Note: the PDK is modified. The flow below ran on ASAP7 with modified .lib files, in which the cells' delays, pin capacitances and power were randomly rescaled. The results are therefore not those of the original ASAP7. The other PDK files (.lef, .gds, wire RC) are unchanged.

## src/rtl/proc_op_sequencer.sv

```systemverilog
// Op sequencer: buffers 4-bit processor ops in a small FIFO and issues them one at a
// time to a regfile + clocked ALU datapath, returning captured results over valid/ready.
module proc_op_sequencer #(
    parameter int DEPTH   = 4,
    parameter int LATENCY = 1
) (
    input  logic       clk,
    input  logic       reset,
    input  logic       in_valid,
    output logic       in_ready,
    input  logic [2:0] in_opcode,
    input  logic [3:0] in_a,
    input  logic [3:0] in_b,
    output logic [2:0] p_opcode,
    output logic [3:0] p_inp1,
    output logic [3:0] p_inp2,
    output logic       p_reg_w_enable,
    input  logic [3:0] p_result,
    input  logic       p_SF,
    input  logic       p_ZF,
    input  logic       p_CF,
    output logic       out_valid,
    input  logic       out_ready,
    output logic [3:0] out_result,
    output logic [2:0] out_flags,
    output logic       out_error,
    output logic [7:0] ops_done
);
    localparam int AW = $clog2(DEPTH);
    localparam int CW = (LATENCY > 1) ? $clog2(LATENCY) : 1;
    localparam logic [2:0] OP_WRITE = 3'b100;

    typedef struct packed {
        logic [2:0] op;
        logic [3:0] a;
        logic [3:0] b;
    } op_t;

    typedef enum logic [1:0] {IDLE, ISSUE, WAIT, RESP} state_t;

    state_t         state, state_next;
    op_t            mem [DEPTH];
    op_t            head, cur;
    logic [AW-1:0]  wr_ptr, rd_ptr;
    logic [AW:0]    count;
    logic [CW-1:0]  lat_cnt;
    logic           full, empty, push, pop, head_ok, lat_last;

    assign full     = (count == (AW+1)'(DEPTH));
    assign empty    = (count == '0);
    assign in_ready = !full;
    // A pop in the same cycle never frees space for a push while full.
    assign push     = in_valid && !full;
    assign pop      = (state == IDLE) && !empty;
    assign head     = mem[rd_ptr];
    assign head_ok  = (head.op <= OP_WRITE);
    assign lat_last = (lat_cnt == CW'(LATENCY - 1));

    always_ff @(posedge clk) begin
        if (push) mem[wr_ptr] <= '{op: in_opcode, a: in_a, b: in_b};
    end

    always_ff @(posedge clk) begin
        if (reset) begin
            wr_ptr <= '0;
            rd_ptr <= '0;
            count  <= '0;
        end else begin
            if (push) wr_ptr <= wr_ptr + 1'b1;
            if (pop)  rd_ptr <= rd_ptr + 1'b1;
            case ({push, pop})
                2'b10:   count <= count + 1'b1;
                2'b01:   count <= count - 1'b1;
                default: count <= count;
            endcase
        end
    end

    always_ff @(posedge clk) begin
        if (reset) state <= IDLE;
        else       state <= state_next;
    end

    always_comb begin
        state_next     = state;
        p_opcode       = 3'b000;
        p_inp1         = 4'd0;
        p_inp2         = 4'd0;
        p_reg_w_enable = 1'b0;
        out_valid      = 1'b0;
        case (state)
            IDLE: if (!empty) state_next = head_ok ? ISSUE : RESP;
            ISSUE: begin
                p_opcode       = cur.op;
                p_inp1         = cur.a;
                p_inp2         = cur.b;
                p_reg_w_enable = (cur.op == OP_WRITE);
                state_next     = WAIT;
            end
            WAIT: begin
                p_opcode = cur.op;
                p_inp1   = cur.a;
                p_inp2   = cur.b;
                if (lat_last) state_next = RESP;
            end
            RESP: begin
                out_valid = 1'b1;
                if (out_ready) state_next = IDLE;
            end
            default: state_next = IDLE;
        endcase
    end

    always_ff @(posedge clk) begin
        if (reset) begin
            cur        <= '0;
            lat_cnt    <= '0;
            out_result <= 4'd0;
            out_flags  <= 3'b000;
            out_error  <= 1'b0;
            ops_done   <= 8'd0;
        end else begin
            case (state)
                IDLE: if (pop) begin
                    cur        <= head;
                    lat_cnt    <= '0;
                    out_result <= 4'd0;
                    out_flags  <= 3'b000;
                    out_error  <= !head_ok;
                end
                WAIT: begin
                    lat_cnt <= lat_cnt + 1'b1;
                    // Writes return zero; only ALU ops report datapath output.
                    if (lat_last && cur.op != OP_WRITE) begin
                        out_result <= p_result;
                        out_flags  <= {p_SF, p_ZF, p_CF};
                    end
                end
                RESP: if (out_ready) ops_done <= ops_done + 8'd1;
                default: ;
            endcase
        end
    end
endmodule
```

## config.mk

```make
export PLATFORM = asap7
export DESIGN_NAME = proc_op_sequencer
export DESIGN_NICKNAME = d
export VERILOG_FILES = /design/src/rtl/proc_op_sequencer.sv
export SDC_FILE = /design/constraint.sdc
export NUM_CORES = 1
export LEC_CHECK = 0
export BUFFER_PORTS_ARGS = -buffer_cell BUFx4_ASAP7_75t_R
export CAP_MARGIN = 0
export CORE_MARGIN = 1
export CORE_UTILIZATION = 63
export CORNER = TC
export DETAILED_ROUTE_END_ITERATION = 10
export GPL_ROUTABILITY_DRIVEN = 0
export PLACE_DENSITY = 0.95
export SLEW_MARGIN = 20
export SYNTH_ARGS = -nofsm -noshare
export SYNTH_HDL_FRONTEND = slang
export SYNTH_SLANG_ARGS = --single-unit
export TC_NLDM_LIB_FILES = /design/modified/asap7sc7p5t_AO_RVT_TT_nldm_211120.lib /design/modified/asap7sc7p5t_INVBUF_RVT_TT_nldm_220122.lib /design/modified/asap7sc7p5t_OA_RVT_TT_nldm_211120.lib /design/modified/asap7sc7p5t_SIMPLE_RVT_TT_nldm_211120.lib /design/modified/asap7sc7p5t_SEQ_RVT_TT_nldm_220123.lib
export TNS_END_PERCENT = 1
```

## constraint.sdc

```tcl
# times in ps, capacitances in fF
create_clock -name clk -period 1006 [get_ports clk]
set_clock_uncertainty 10 [all_clocks]
set_input_delay 150.9 -clock clk [delete_from_list [all_inputs] [get_ports clk]]
set_output_delay 150.9 -clock clk [all_outputs]
set_load 5 [all_outputs]
```

## asap7_excerpts/config.mk

```make
# Some lines of asap7/config.mk
# The design's config.mk overrides what is set with ?=.
export DONT_USE_CELLS          = *x1p*_ASAP7* *xp*_ASAP7*
export DONT_USE_CELLS          += SDF* ICG*
export PLACE_DENSITY ?= 0.60
export MIN_ROUTING_LAYER       ?= M2
export MIN_CLK_ROUTING_LAYER   ?= M4
export MAX_ROUTING_LAYER       ?= M7
```

## asap7_excerpts/tech.lef

```lef
# Some lines of asap7/lef/asap7_tech_1x_201209.lef
LAYER M1
  TYPE ROUTING ;
  DIRECTION VERTICAL ;
  PITCH 0.036 ;
  WIDTH 0.018 ;
END M1
LAYER M2
  TYPE ROUTING ;
  DIRECTION HORIZONTAL ;
  WIDTH 0.018 ;
  PITCH 0.045 0.036 ;
END M2
LAYER M3
  TYPE ROUTING ;
  DIRECTION VERTICAL ;
  PITCH 0.036 ;
  WIDTH 0.018 ;
END M3
LAYER M4
  TYPE ROUTING ;
  DIRECTION HORIZONTAL ;
  PITCH 0.048 ;
  WIDTH 0.024 ;
END M4
LAYER M5
  TYPE ROUTING ;
  DIRECTION VERTICAL ;
  PITCH 0.048 ;
  WIDTH 0.024 ;
END M5
LAYER M6
  TYPE ROUTING ;
  DIRECTION HORIZONTAL ;
  PITCH 0.064 ;
  WIDTH 0.032 ;
END M6
LAYER M7
  TYPE ROUTING ;
  DIRECTION VERTICAL ;
  PITCH 0.064 ;
  WIDTH 0.032 ;
  TYPE ROUTING ;
  DIRECTION VERTICAL ;
END M7
# Some lines of asap7/lef/asap7sc7p5t_28_R_1x_220121a.lef
SITE asap7sc7p5t
  CLASS CORE ;
  SIZE 0.054 BY 0.270 ;
END asap7sc7p5t
```

## asap7_excerpts/setRC.tcl

```tcl
# Some lines of asap7/setRC.tcl
# kohm/um and fF/um, for estimates until the routed wires are extracted.
set_layer_rc -layer M2 -resistance 4.62311E-02 -capacitance 1.84542E-01
set_layer_rc -layer M3 -resistance 3.63251E-02 -capacitance 1.53955E-01
set_layer_rc -layer M4 -resistance 2.03083E-02 -capacitance 1.89434E-01
set_layer_rc -layer M5 -resistance 1.93005E-02 -capacitance 1.71593E-01
set_layer_rc -layer M6 -resistance 1.18619E-02 -capacitance 1.76146E-01
set_layer_rc -layer M7 -resistance 1.25311E-02 -capacitance 1.47030E-01
set_wire_rc -signal -resistance 3.23151E-02 -capacitance 1.73323E-01
set_wire_rc -clock -resistance 5.13971E-02 -capacitance 1.44549E-01
```

## asap7_excerpts/modified/cells.lib

```liberty
/* modified .lib: these are not the original PDK's values */
/* Excerpt of the modified library that the flow read. Cells: for some kinds of gate, the type with
   the most total area after synthesis of run 1. Some cells of the worst setup path after layout of
   run 1 are included. Some of that path's arcs have their delay table, with only the index points
   near the path's slews and loads. Where several tables fit an arc's edges, the slowest sets its
   delay; tables that set no delay on this path are left out. Further tables are examples, with
   their first few index points only. Units and nominal conditions, the same in each file, are given
   once. Everything else is left out. */
/* /design/modified/asap7sc7p5t_AO_RVT_TT_nldm_211120.lib (modified) */
library (asap7sc7p5t_AO_RVT_TT_nldm_211120) {
  delay_model : table_lookup;
  capacitive_load_unit (1,ff);
  leakage_power_unit : "1pW";
  time_unit : "1ps";
  voltage_unit : "1V";
  nom_voltage : 0.7;
  lu_table_template (delay_template_7x7_x1) {
    variable_1 : input_net_transition;
    variable_2 : total_output_net_capacitance;
  }
  power_lut_template (power_template_7x7_x1) {
    variable_1 : input_transition_time;
    variable_2 : total_output_net_capacitance;
  }
  cell (AO21x1_ASAP7_75t_R) {
    area : 0.08748;
    leakage_power () {
      value : 70.3731;
    }
    pin (Y) {
      direction : output;
      function : "(A1 * A2) + (B)";
      max_capacitance : 46.08;
      timing () {
        related_pin : "A1";
        timing_sense : positive_unate;
        timing_type : combinational;
        cell_rise (delay_template_7x7_x1) {
          index_1 ("5, 10");
          index_2 ("0.72, 1.44, 2.88");
          values ( \
            "18.5114, 22.1447, 28.7467", \
            "19.7414, 23.3729, 29.9689" \
          );
        }
      }
      internal_power () {
        related_pin : "B";
        when : "(!A1 * !A2)";
        rise_power (power_template_7x7_x1) {
          index_1 ("5, 10, 20");
          index_2 ("0.72, 1.44, 2.88");
          values ( \
            "0.0626646, 0.0651781, 0.0672359", \
            "0.0600854, 0.0624569, 0.0645904", \
            "0.0575583, 0.059557, 0.0622492" \
          );
        }
      }
    }
    pin (A1) {
      direction : input;
      capacitance : 0.722832;
    }
    pin (A2) {
      direction : input;
      capacitance : 0.741026;
    }
    pin (B) {
      direction : input;
      capacitance : 0.741958;
    }
  }
}
/* /design/modified/asap7sc7p5t_INVBUF_RVT_TT_nldm_220122.lib (modified) */
library (asap7sc7p5t_INVBUF_RVT_TT_nldm_211120) {
  lu_table_template (delay_template_7x7_x1) {
    variable_1 : input_net_transition;
    variable_2 : total_output_net_capacitance;
  }
  cell (BUFx2_ASAP7_75t_R) {
    area : 0.0729;
    leakage_power () {
      value : 147.34;
    }
    pin (Y) {
      direction : output;
      function : "A";
      max_capacitance : 92.16;
    }
    pin (A) {
      direction : input;
      capacitance : 0.694563;
    }
  }
  cell (BUFx4_ASAP7_75t_R) {
    area : 0.10206;
    pin (Y) {
      direction : output;
      function : "A";
      max_capacitance : 184.32;
      timing () {
        related_pin : "A";
        timing_sense : positive_unate;
        timing_type : combinational;
        cell_fall (delay_template_7x7_x1) {
          index_1 ("20, 40");
          index_2 ("2.88, 5.76");
          values ( \
            "38.0817, 42.4833", \
            "47.083, 51.4792" \
          );
        }
      }
    }
    pin (A) {
      direction : input;
      capacitance : 0.700376;
    }
  }
  cell (INVx1_ASAP7_75t_R) {
    area : 0.04374;
    leakage_power () {
      value : 42.9734;
    }
    pin (Y) {
      direction : output;
      function : "!A";
      max_capacitance : 46.08;
      timing () {
        related_pin : "A";
        timing_sense : negative_unate;
        timing_type : combinational;
        cell_rise (delay_template_7x7_x1) {
          index_1 ("5, 10");
          index_2 ("0.72, 1.44");
          values ( \
            "10.9824, 15.6476", \
            "13.832, 18.4693" \
          );
        }
      }
    }
    pin (A) {
      direction : input;
      capacitance : 0.694319;
    }
  }
}
/* /design/modified/asap7sc7p5t_OA_RVT_TT_nldm_211120.lib (modified) */
library (asap7sc7p5t_OA_RVT_TT_nldm_211120) {
  lu_table_template (delay_template_7x7_x1) {
    variable_1 : input_net_transition;
    variable_2 : total_output_net_capacitance;
  }
  cell (OA211x2_ASAP7_75t_R) {
    area : 0.11664;
    leakage_power () {
      value : 109.328;
    }
    pin (Y) {
      direction : output;
      function : "(A1 * B * C) + (A2 * B * C)";
      max_capacitance : 92.16;
      timing () {
        related_pin : "A1";
        timing_sense : positive_unate;
        timing_type : combinational;
        cell_rise (delay_template_7x7_x1) {
          index_1 ("5, 10, 20");
          index_2 ("1.44, 2.88, 5.76");
          values ( \
            "34.1245, 39.5552, 48.6224", \
            "35.9522, 41.3897, 50.4461", \
            "39.9669, 45.3848, 54.4145" \
          );
        }
      }
    }
    pin (A1) {
      direction : input;
      capacitance : 0.463687;
    }
    pin (A2) {
      direction : input;
      capacitance : 0.491063;
    }
    pin (B) {
      direction : input;
      capacitance : 0.374121;
    }
    pin (C) {
      direction : input;
      capacitance : 0.384231;
    }
  }
}
/* /design/modified/asap7sc7p5t_SIMPLE_RVT_TT_nldm_211120.lib (modified) */
library (asap7sc7p5t_SIMPLE_RVT_TT_nldm_211120) {
  lu_table_template (delay_template_7x7_x1) {
    variable_1 : input_net_transition;
    variable_2 : total_output_net_capacitance;
  }
  power_lut_template (power_template_7x7_x1) {
    variable_1 : input_transition_time;
    variable_2 : total_output_net_capacitance;
  }
  cell (AND3x1_ASAP7_75t_R) {
    area : 0.08748;
    leakage_power () {
      value : 93.7068;
    }
    pin (Y) {
      direction : output;
      function : "(A * B * C)";
      max_capacitance : 46.08;
      timing () {
        related_pin : "A";
        timing_sense : positive_unate;
        timing_type : combinational;
        cell_rise (delay_template_7x7_x1) {
          index_1 ("5, 10, 20");
          index_2 ("0.72, 1.44, 2.88");
          values ( \
            "38.5496, 45.2067, 56.5914", \
            "40.8302, 47.5705, 58.8245", \
            "45.8746, 52.4211, 63.7859" \
          );
        }
      }
      internal_power () {
        related_pin : "C";
        rise_power (power_template_7x7_x1) {
          index_1 ("5, 10, 20");
          index_2 ("0.72, 1.44, 2.88");
          values ( \
            "0.0778813, 0.0812786, 0.0849301", \
            "0.0753203, 0.0785619, 0.0822353", \
            "0.0715446, 0.0744857, 0.0763104" \
          );
        }
      }
    }
    pin (A) {
      direction : input;
      capacitance : 0.548472;
    }
    pin (B) {
      direction : input;
      capacitance : 0.514304;
    }
    pin (C) {
      direction : input;
      capacitance : 0.51363;
    }
  }
  cell (NAND2x1_ASAP7_75t_R) {
    area : 0.08748;
    leakage_power () {
      value : 79.3749;
    }
    pin (Y) {
      direction : output;
      function : "(!A) + (!B)";
      max_capacitance : 46.08;
      timing () {
        related_pin : "A";
        timing_sense : negative_unate;
        timing_type : combinational;
        cell_rise (delay_template_7x7_x1) {
          index_1 ("5, 10");
          index_2 ("0.72, 1.44");
          values ( \
            "15.5657, 20.0119", \
            "18.1387, 22.731" \
          );
        }
      }
    }
    pin (A) {
      direction : input;
      capacitance : 1.30704;
    }
    pin (B) {
      direction : input;
      capacitance : 1.30724;
    }
  }
  cell (NOR2x1_ASAP7_75t_R) {
    area : 0.08748;
    leakage_power () {
      value : 58.2646;
    }
    pin (Y) {
      direction : output;
      function : "(!A * !B)";
      max_capacitance : 46.08;
      timing () {
        related_pin : "B";
        timing_sense : negative_unate;
        timing_type : combinational;
        cell_fall (delay_template_7x7_x1) {
          index_1 ("80, 160");
          index_2 ("0.72, 1.44");
          values ( \
            "20.3903, 26.2201", \
            "27.245, 35.1999" \
          );
        }
      }
    }
    pin (A) {
      direction : input;
      capacitance : 1.04141;
    }
    pin (B) {
      direction : input;
      capacitance : 1.05787;
    }
  }
  cell (OR4x1_ASAP7_75t_R) {
    area : 0.10206;
    leakage_power () {
      value : 74.6146;
    }
    pin (Y) {
      direction : output;
      function : "(A) + (B) + (C) + (D)";
      max_capacitance : 46.08;
      timing () {
        related_pin : "A";
        timing_sense : positive_unate;
        timing_type : combinational;
        cell_rise (delay_template_7x7_x1) {
          index_1 ("5, 10");
          index_2 ("0.72, 1.44");
          values ( \
            "13.2266, 16.231", \
            "14.8876, 17.8777" \
          );
        }
      }
    }
    pin (A) {
      direction : input;
      capacitance : 0.530596;
    }
    pin (B) {
      direction : input;
      capacitance : 0.491151;
    }
    pin (C) {
      direction : input;
      capacitance : 0.487522;
    }
    pin (D) {
      direction : input;
      capacitance : 0.504836;
    }
  }
  cell (XNOR2x2_ASAP7_75t_R) {
    area : 0.16038;
    leakage_power () {
      value : 172.672;
    }
    pin (Y) {
      direction : output;
      function : "(A * B) + (!A * !B)";
      max_capacitance : 92.16;
      timing () {
        related_pin : "B";
        timing_sense : positive_unate;
        timing_type : combinational;
        when : "A";
        cell_rise (delay_template_7x7_x1) {
          index_1 ("40, 80, 160, 320");
          index_2 ("11.52, 23.04");
          values ( \
            "93.7623, 132.891", \
            "108.082, 147.486", \
            "127.7, 166.756", \
            "153.741, 192.727" \
          );
        }
      }
    }
    pin (A) {
      direction : input;
      capacitance : 1.0991;
    }
    pin (B) {
      direction : input;
      capacitance : 1.06259;
    }
  }
}
/* /design/modified/asap7sc7p5t_SEQ_RVT_TT_nldm_220123.lib (modified) */
library (asap7sc7p5t_SEQ_RVT_TT_nldm_220123) {
  lu_table_template (delay_template_7x7) {
    variable_1 : input_net_transition;
    variable_2 : total_output_net_capacitance;
  }
  power_lut_template (passive_power_template_7x1) {
    variable_1 : input_transition_time;
  }
  cell (DFFHQNx1_ASAP7_75t_R) {
    area : 0.2916;
    leakage_power () {
      value : 176.897;
    }
    pin (QN) {
      direction : output;
      function : "IQN";
      max_capacitance : 46.08;
      timing () {
        related_pin : "CLK";
        timing_sense : non_unate;
        timing_type : rising_edge;
        cell_rise (delay_template_7x7) {
          index_1 ("20, 40, 80");
          index_2 ("11.52, 23.04");
          values ( \
            "113.823, 164.954", \
            "119.892, 171.004", \
            "128.215, 179.331" \
          );
        }
      }
    }
    pin (CLK) {
      direction : input;
      capacitance : 0.550694;
      internal_power () {
        when : "(!D * !QN)";
        fall_power (passive_power_template_7x1) {
          index_1 ("5, 10");
          values ( \
            "0.504977, 0.501956" \
          );
        }
      }
    }
    pin (D) {
      direction : input;
      capacitance : 0.648234;
    }
    ff (IQN,IQNN) {
      clocked_on : "CLK";
      next_state : "!D";
    }
  }
}
```

The following results are with the modified .lib, not the original.
Cells and area after synthesis of run 1, for the excerpt's cell types
{"cell": "DFFHQNx1", "count": 83, "area_um2": 24.203}
{"cell": "AND3x1", "count": 54, "area_um2": 4.724}
{"cell": "AO21x1", "count": 47, "area_um2": 4.112}
{"cell": "NAND2x1", "count": 41, "area_um2": 3.587}
{"cell": "OA211x2", "count": 26, "area_um2": 3.033}
{"cell": "INVx1", "count": 69, "area_um2": 3.018}
{"cell": "NOR2x1", "count": 23, "area_um2": 2.012}
{"cell": "BUFx2", "count": 26, "area_um2": 1.895}
{"cell": "OR4x1", "count": 14, "area_um2": 1.429}
{"cell": "XNOR2x2", "count": 2, "area_um2": 0.321}
{"cell": "other types (25)", "count": 94, "area_um2": 10.206}
{"cell": "total", "count": 479, "area_um2": 58.539}

Slew, load and delay along the final worst setup path of run 1
Loads are pin plus wire capacitance. Wire resistance can move a delay away from a plain table lookup.
{"block": "layout_launch", "path_kind": "reg2out", "launch_clk_at_ps": 90.4}
{"cell": "DFFHQNx1", "pins": "CLK -> QN", "edge_in_out": "rise -> rise", "input_wire_delay_ps": 0.0, "input_transition_ps": 55.8, "load_fF": 11.57, "arc_delay_ps": 122.9, "t_out_ps": 213.3}
{"cell": "XNOR2x2", "pins": "B -> Y", "edge_in_out": "rise -> rise", "input_wire_delay_ps": 1.2, "input_transition_ps": 127.2, "load_fF": 13.06, "arc_delay_ps": 123.9, "t_out_ps": 338.3}
{"cell": "NOR2x1", "pins": "B -> Y", "edge_in_out": "rise -> fall", "input_wire_delay_ps": 2.0, "input_transition_ps": 111.9, "load_fF": 0.85, "arc_delay_ps": 24.3, "t_out_ps": 364.6}
{"cell": "BUFx4", "pins": "A -> Y", "edge_in_out": "fall -> fall", "input_wire_delay_ps": 0.1, "input_transition_ps": 26.5, "load_fF": 5.22, "arc_delay_ps": 44.3, "t_out_ps": 409.0}
{"block": "layout_capture", "t_arrival_ps": 409.6, "required_ps": 845.1, "setup_slack_ps": 435.5}

The following results are with the modified .lib, not the original.
==> results of run 1 <==
==> critical path: stages, from the launching register on <==
cell and delay, ps:
DFFHQNx1 123, XNOR2x2 124, NOR2x1 24, BUFx4 44
==> per-layer routing <==
layer  share of wire [%]  GRT usage (%)
M2                    37          22.40
M3                    48          18.13
M4                    12          2.040
M5                   2.8          3.000
M6                     0              0
M7                     0              0
==> sequential cells by signal, indices dropped and copies added (netlist names), named ones only <==
| register | cells |
|---|---|
| ops_done | 8 |
| mem | 44 |
| state | 2 |
| cur | 11 |
| rd_ptr | 2 |
| out_result | 4 |
| wr_ptr | 2 |
| out_error | 1 |
| lat_cnt | 1 |
| count | 3 |
| out_flags | 3 |
==> final timing paths <==
kind                   endpoint  cells past startpoint  slack [ps]
setup / recovery      p_inp2[0]                      3         435
hold / removal    out_result[1]                      2          73
setup reg to reg     mem[2][10]                      4         542
hold reg to reg   out_result[1]                      2          73
==> final cells by class <==
| class | count | area share, % |
|---|---|---|
| inverter | 74 | 5.214 |
| sequential | 83 | 37.17 |
| clock buffer | 13 | 2.171 |
| multi-input combinational | 285 | 43.01 |
| tap | 70 | 3.133 |
| clock inverter | 3 | 0.3356 |
| timing repair buffer | 56 | 8.973 |
==> layout by cell type (no fill, tap or decap), types with 4 or more instances in the layout <==
cell type and count:
DFFHQNx1 82, INVx1 70, AND3x1 54, BUFx4 51, AO21x1 47, NAND2x1 41, OA211x2 26, NOR2x1 23
OA21x2 18, OR3x1 15, OR4x1 14, AND5x1 9, BUFx2 9, AND2x2 7, OAI21x1 6, INVx2 4
==> power by group through the flow <==
stage / Sequential, mW / Clock, mW / Combinational, mW
floorplan: 0.139 / 0 / 0.100
global placement: 0.148 / 0 / 0.102
detailed placement: 0.148 / 0 / 0.104
CTS: 0.144 / 0.0573 / 0.104
global route: 0.143 / 0.0605 / 0.113
finish: 0.142 / 0.0577 / 0.108
==> cells by family after synthesis <==
kind of cell	count (synthesis)	share of synthesized area [%]
simple gates	177	28.59
buf+inv	111	10.78
compound gates	105	18.46
flops	83	41.34
xor+xnor	3	0.8219
==> stage by stage <==
| stage | worst slack, ps | instance area, um2 | hold WS (ps) | instances | power (mW) |
|---|---|---|---|---|---|
| 2_1_floorplan | 596.1 | 58.54 | 69.45 | 479 | 0.2390 |
| 3_3_place_gp | 494.7 | 63.15 | 72.62 | 566 | 0.2498 |
| 3_5_place_dp | 489.3 | 63.15 | 73.31 | 566 | 0.2519 |
| 4_1_cts | 435.8 | 64.78 | 72.84 | 582 | 0.3056 |
| 5_1_grt | 419.8 | 65.16 | 74.91 | 584 | 0.3170 |
| 6_report | 435.5 | 65.16 | 72.85 | 584 | 0.3070 |
==> results.toml, run 1 <==
[die]
start_util_pct = 64.45
core_area_um2 = 90.83
fp.dieW_um = 11.64
rows = 35
die_area_um2 = 135.5
fp.dieH_um = 11.64
ios = 52

[synth]
synth_seq_cells = 83
synth.most_common_cell = "DFFHQNx1"
synthTopCellsByArea = "DFFHQNx1, AND3x1, AO21x1"
synth_cells = 479
synth_common_cells = "DFFHQNx1, INVx1, AND3x1"
synth_async_sr_flop_share_pct = 0
synth_fp_nets = 501
yosysTopAreaCell = "DFFHQNx1"
postSynthAreaPerCell_um2 = 0.1222
synth_area_um2 = 58.54
synth_ff_type = "DFFHQNx1"
synth_top_area_share_pct = 41.34
ys_seq_area_share_pct = 41.34
yosysUniqueCellTypes = 35
ys_warn_count = 1

[sta]
final_hold_viol_count = 0
slew_violations = 0
setup_tns_ps = 0
post-route-min-period_ps = 570.5
tightest_slew_ps = 187.7
period_share_pct = 56.71
setup_viol = 0
maxSlewHeadroom_pct = 41.35
rsz0062_at_grt = "false"
max_freq_ghz = 1.753

[place]
portBuffers = 51
dp_hpwl_um = 731.5

[layout]
fin_util_pct = 71.73
final_layout_size_suffix_gt1_share_pct = 27.63
fillers = 444
multi_input_comb_area_um2 = 28.02
diodes = 0
num-nets-final = 531
regArea_um2 = 24.22
syn2layout_area_growth_pct = 11.31

[power]
ir_drop_mv = 1.650
p_sw_uw = 120.1
pwr-share-seq_pct = 46.2
switching_share_pct = 39.10
leakage_nw = 49.79
pwr-share-comb_pct = 35.0
p_int_uw = 186.9
p_per_area_mw_per_mm2 = 4712
power.share.clock_pct = 18.8

[critical_path]
r2r_start = "count[1]"
worstPathArrival_ps = 410
required_ps = 845
startpoint_type = "register"
worstSetupPathType = "reg -> out"
worstPathMaxFanout = 15
end_kind = "primary output"
critPathLaunch = "state[0]"

[routing]
first_pass_iters = 4
wl_m3_um = 493
m4WireLength_um = 124
vias_per_cell = 7.176
drc_errors = 0
routed_wl_um = 1022
wl_m2_um = 375
vias = 4191
ant_nets = 0
drtIter0Drc = 121
avgRoutedWirePerCell_um = 1.750

[cts]
clkSinkCount = 83
clk_latency_ps = 92
path_clk_slew_ps = 56
cts_tree = "done"
cts_setup_buffers = 0
htreeDepth = 3
cts_buffers = 9
hold_buffers = 0
clock-root-buffer = "BUFx2"
ctsResizeCount = 0
cts_max_path_buffers = 2

[run]
cap_violations = 0

[global_routing]
grt_util_all_layers_pct = 9.320
grt_pass1_vias = 3793
grt_max_degree = 45
grt-ovfl-total = 0
grt_first_pass_wirelength_um = 1694

[min_path]
hp-class = "reg -> reg"
hold_path_startpoint = "out_result[1]"

[status]
outcome = "complete, no violations"
(Power assumes the default switching activity.)
==> run 2: changes to the inputs <==
--- a/config.mk
+++ b/config.mk
@@ -8,11 +8,11 @@
 export BUFFER_PORTS_ARGS = -buffer_cell BUFx4_ASAP7_75t_R
 export CAP_MARGIN = 0
 export CORE_MARGIN = 1
-export CORE_UTILIZATION = 63
+export CORE_UTILIZATION = 59
 export CORNER = TC
 export DETAILED_ROUTE_END_ITERATION = 10
 export GPL_ROUTABILITY_DRIVEN = 0
-export PLACE_DENSITY = 0.95
+export PLACE_DENSITY = 0.93
 export SLEW_MARGIN = 20
 export SYNTH_ARGS = -nofsm -noshare
 export SYNTH_HDL_FRONTEND = slang
==> constraint.sdc (replaced) <==
# times in ps, capacitances in fF
create_clock -name clk -period 570 [get_ports clk]
set_clock_uncertainty 10 [all_clocks]
set_input_delay 85.5 -clock clk [delete_from_list [all_inputs] [get_ports clk]]
set_output_delay 85.5 -clock clk [all_outputs]
set_load 5 [all_outputs]
The following results are with the modified .lib, not the original.
==> results.toml, run 2 (same netlist as run 1, synthesis figures left out) <==
[sta]
rsz0062_at_grt = "false"
final_hold_viol_count = 0
post-route-min-period_ps = 508.6
whs_ps = 19.12
slew_violations = 0
setup_viol = 0
max_freq_ghz = 1.966
maxSlewHeadroom_pct = 22.76
tightest_slew_ps = 247.2
setup_ws_ps = 61.40
setup_tns_ps = 0
period_share_pct = 89.23

[layout]
syn2layout_area_growth_pct = 10.21
final_layout_size_suffix_gt1_share_pct = 27.25
fillers = 500
regMostFlops = "mem"
num-nets-final = 529
mostFrequentLayoutCells = "DFFHQNx1, INVx1, AND3x1"
regArea_um2 = 24.22
fin_util_pct = 67.17
diodes = 0
largest_reg_flops = 44
layout_commonest_cell = "DFFHQNx1"
multi_input_comb_area_um2 = 28.02
reg_top3 = "mem: 44 flops, cur: 11 flops, ops_done: 8 flops"

[critical_path]
startpoint_type = "register"
reg2reg_to = "mem[2][1]"
worstSetupPathType = "reg -> out"
worstPathMaxFanout = 15
r2r_start = "count[1]"
required_ps = 475
critPathLaunch = "state[0]"
ff2ff_setup_slack_ps = 123
worstPathArrival_ps = 413
crit_end = "p_inp2[2]"
end_kind = "primary output"
reg2regPathDepth = 4

[min_path]
hp-class = "in -> reg"

[cts]
path_clk_slew_ps = 52
htreeDepth = 3
cts_tree = "done"
cts_setup_buffers = 0
clock-root-buffer = "BUFx2"
clk_latency_ps = 90
ctsResizeCount = 0
cts_max_path_buffers = 2
clkSinkCount = 83
hold_buffers = 0
cts_buffers = 9

[power]
ir_drop_mv = 2.727
switching_share_pct = 39.72
p_sw_uw = 210.6
power.share.clock_pct = 17.3
pwr-share-comb_pct = 34.8
p_int_uw = 319.5
leakage_nw = 48.11
p_per_area_mw_per_mm2 = 8218
p_total_uw = 530.2
pwr-share-seq_pct = 47.8

[global_routing]
grt_max_degree = 45
grt_util_all_layers_pct = 9.234
grt-ovfl-total = 0
grt_pass1_vias = 3827
grt_first_pass_wirelength_um = 1710

[routing]
first_pass_iters = 4
avgRoutedWirePerCell_um = 1.753
vias_per_cell = 6.974
drtIter0Drc = 168
routed_wl_um = 1020
ant_nets = 0
vias = 4059
drc_errors = 0

[place]
dpl_worst_slack_ps = 135.8
dp_hpwl_um = 759.3
portBuffers = 51

[die]
rows = 36
die_area_um2 = 143.0
core_area_um2 = 96.05
fp.dieW_um = 11.96
ios = 52
fp.dieH_um = 11.96
start_util_pct = 60.94

[run]
cap_violations = 0

[status]
outcome = "complete, no violations"
-- run 2: per-stage QoR --
step                      cells  area [um2]
after global placement      568       63.20
final                       582       64.52
after floorplan             479       58.54
after CTS                   582       64.52
after global routing        582       64.52
after detailed placement    568       63.20
-- run 2: critical path: stages, from the launching register on --
cell and delay [ps]:
DFFHQNx1 124, XNOR2x2 125, NOR2x1 26, BUFx4 45
-- run 2: cell type report --
class | count | share of cell area (%)
repair buffers | 54 | 8.475
flip-flops and latches | 83 | 37.54
inverters | 74 | 5.266
clock buffers | 11 | 1.605
well taps | 72 | 3.254
clock inverters | 3 | 0.4294
multi-input cells | 285 | 43.44
-- run 2: how the worst min path moves through the flow --
stage / from / end / cells after the start
after floorplan: out_error / out_error / 2
final: reset / state[0] / 2
after CTS: reset / state[0] / 2
after global routing: reset / state[0] / 2
after detailed placement: out_result[0] / out_result[0] / 2
after global placement: mem[2][2] / mem[2][2] / 2
-- run 2: per-layer routing --
layer,up-vias,routed length (um),global-route usage (%)
M2,2088,383,21.03
M7,-,0,0
M4,29,128,3.250
M1,1663,-,-
M6,0,0,0
M5,0,24,2.442
M3,279,484,18.45
-- run 2: power by group through the flow --
stage	sequential, mW	clock (mW)	combinational (mW)
global route	0.257	0.0977	0.194
global placement	0.260	0	0.181
detailed placement	0.261	0	0.184
floorplan	0.245	0	0.177
CTS	0.254	0.0921	0.185
finish	0.254	0.0919	0.185
==> run 3: changes to the inputs <==
--- a/config.mk
+++ b/config.mk
@@ -7,8 +7,10 @@
 export LEC_CHECK = 0
 export BUFFER_PORTS_ARGS = -buffer_cell BUFx4_ASAP7_75t_R
 export CAP_MARGIN = 0
+export CELL_PAD_IN_SITES_DETAIL_PLACEMENT = 1
+export CELL_PAD_IN_SITES_GLOBAL_PLACEMENT = 2
 export CORE_MARGIN = 1
-export CORE_UTILIZATION = 59
+export CORE_UTILIZATION = 38
 export CORNER = TC
 export DETAILED_ROUTE_END_ITERATION = 10
 export GPL_ROUTABILITY_DRIVEN = 0
The following results are with the modified .lib, not the original.
==> results.toml, run 3 (same netlist as run 1, synthesis figures left out) <==
[die]
fp.dieH_um = 14.41
rows = 45
ios = 52
core_area_um2 = 150.2
die_area_um2 = 207.7
start_util_pct = 38.96
fp.dieW_um = 14.41

[routing]
first_pass_iters = 2
m4WireLength_um = 77
wl_m2_um = 508
vias = 4114
drtIter0Drc = 75
drc_errors = 0
routed_wl_um = 1183
avgRoutedWirePerCell_um = 1.959
wl_m3_um = 570
vias_per_cell = 6.811
ant_nets = 0

[cts]
hold_buffers = 0
path_clk_slew_ps = 34
clk_latency_ps = 84
clkSinkCount = 83
clock-root-buffer = "BUFx4"
cts_setup_buffers = 0
cts_tree = "done"
cts_max_path_buffers = 2
cts_buffers = 9
htreeDepth = 3
ctsResizeCount = 0

[critical_path]
worstSetupPathType = "reg -> out"
path_cells = "XNOR2x2 -> NOR2x1 -> BUFx4"
slowest_stage = "XNOR2x2"
startpoint_type = "register"
path_buf_inv = 1
reg2regPathDepth = 4
reg2reg_to = "mem[0][2]"
end_kind = "primary output"
worstPathArrival_ps = 406
r2r_start = "count[0]"
required_ps = 475
worstPathMaxFanout = 15
crit_family = "XOR/XNOR gates"
ff2ff_setup_slack_ps = 105
critPathMaxStageDelay_ps = 125

[layout]
layout_commonest_cell = "DFFHQNx1"
syn2layout_area_growth_pct = 12.20
mostFrequentLayoutCells = "DFFHQNx1, INVx1, BUFx4"
fin_util_pct = 43.72
num-nets-final = 531
reg_top3 = "mem: 44 flops, cur: 11 flops, ops_done: 8 flops"
regMostFlops = "mem"
final_layout_size_suffix_gt1_share_pct = 27.24
fillers = 977
largest_reg_flops = 44
diodes = 0

[status]
outcome = "complete, no violations"

[sta]
post-route-min-period_ps = 501.8
period_share_pct = 88.04
whs_ps = 29.72
final_hold_viol_count = 0
slew_violations = 0
max_freq_ghz = 1.993
setup_viol = 0
tightest_slew_ps = 195.0
rsz0062_at_grt = "false"
setup_tns_ps = 0
maxSlewHeadroom_pct = 39.05

[run]
cap_violations = 0

[power]
leakage_nw = 49.73
pwr-share-comb_pct = 35.6
pwr-share-seq_pct = 46.2
p_sw_uw = 210.7
power.share.clock_pct = 18.2
switching_share_pct = 39.06
p_per_area_mw_per_mm2 = 8214
ir_drop_mv = 1.809
p_int_uw = 328.8

[min_path]
hold_end = "state[0]"
hp-class = "in -> reg"
holdPathStages = 2
hold_path_startpoint = "reset"

[global_routing]
grt_util_all_layers_pct = 7.119
grt_first_pass_wirelength_um = 1905
grt-ovfl-total = 0
grt_pass1_vias = 3986
grt_max_degree = 45

[place]
dp_hpwl_um = 828.6
portBuffers = 51
## run 3: cell count changes in the layout (fill, tap and decap cells not counted), sizes merged
cell,delta
BUF,+2
INV,+2
## run 3: power groups by stage
stage          combinational (mW)  clock (mW)  sequential, mW
4_1_cts                     0.188       0.100           0.255
6_report                    0.192      0.0980           0.249
5_1_grt                     0.204       0.106           0.253
3_5_place_dp                0.187           0           0.262
2_1_floorplan               0.177           0           0.245
3_3_place_gp                0.185           0           0.261
## run 3: cell type report
class,count,area [um2],share of cell area [%]
flip-flops and latches,83,24.22,36.87
inverters,74,3.397,5.172
clock inverters,5,0.2770,0.4218
multi-input cells,285,28.02,42.66
clock buffers,11,1.268,1.931
repair buffers,56,5.876,8.946
well taps,90,2.624,3.996
## run 3: metrics by stage
step	instance area [um2]	worst slack, ps	std cells	power, mW
after floorplan	58.54	213.9	479	0.4218
after global placement	63.73	130.9	586	0.4452
after detailed placement	63.73	118.7	586	0.4487
after CTS	65.27	60.87	602	0.5428
after global routing	65.68	44.64	604	0.5619
final	65.68	68.18	604	0.5395
## run 3: worst max path at each step
stage / startpoint / end / cells past startpoint
final: state[0] / p_inp2[1] / 3
after global routing: state[0] / p_inp2[2] / 3
after CTS: state[0] / p_inp2[1] / 3
after detailed placement: count[1] / mem[0][2] / 4
after global placement: count[1] / mem[0][10] / 4
after floorplan: state[1] / ops_done[7] / 6
## run 3: metal layers
layer | part of all wire [%] | up-vias | global-route usage [%]
M1 | - | 1668 | -
M2 | 43 | 2239 | 16.18
M3 | 48 | 179 | 14.28
M4 | 6.5 | 28 | 1.914
M5 | 2.2 | 0 | 2.191
M6 | 0 | 0 | 0
M7 | 0 | - | 0
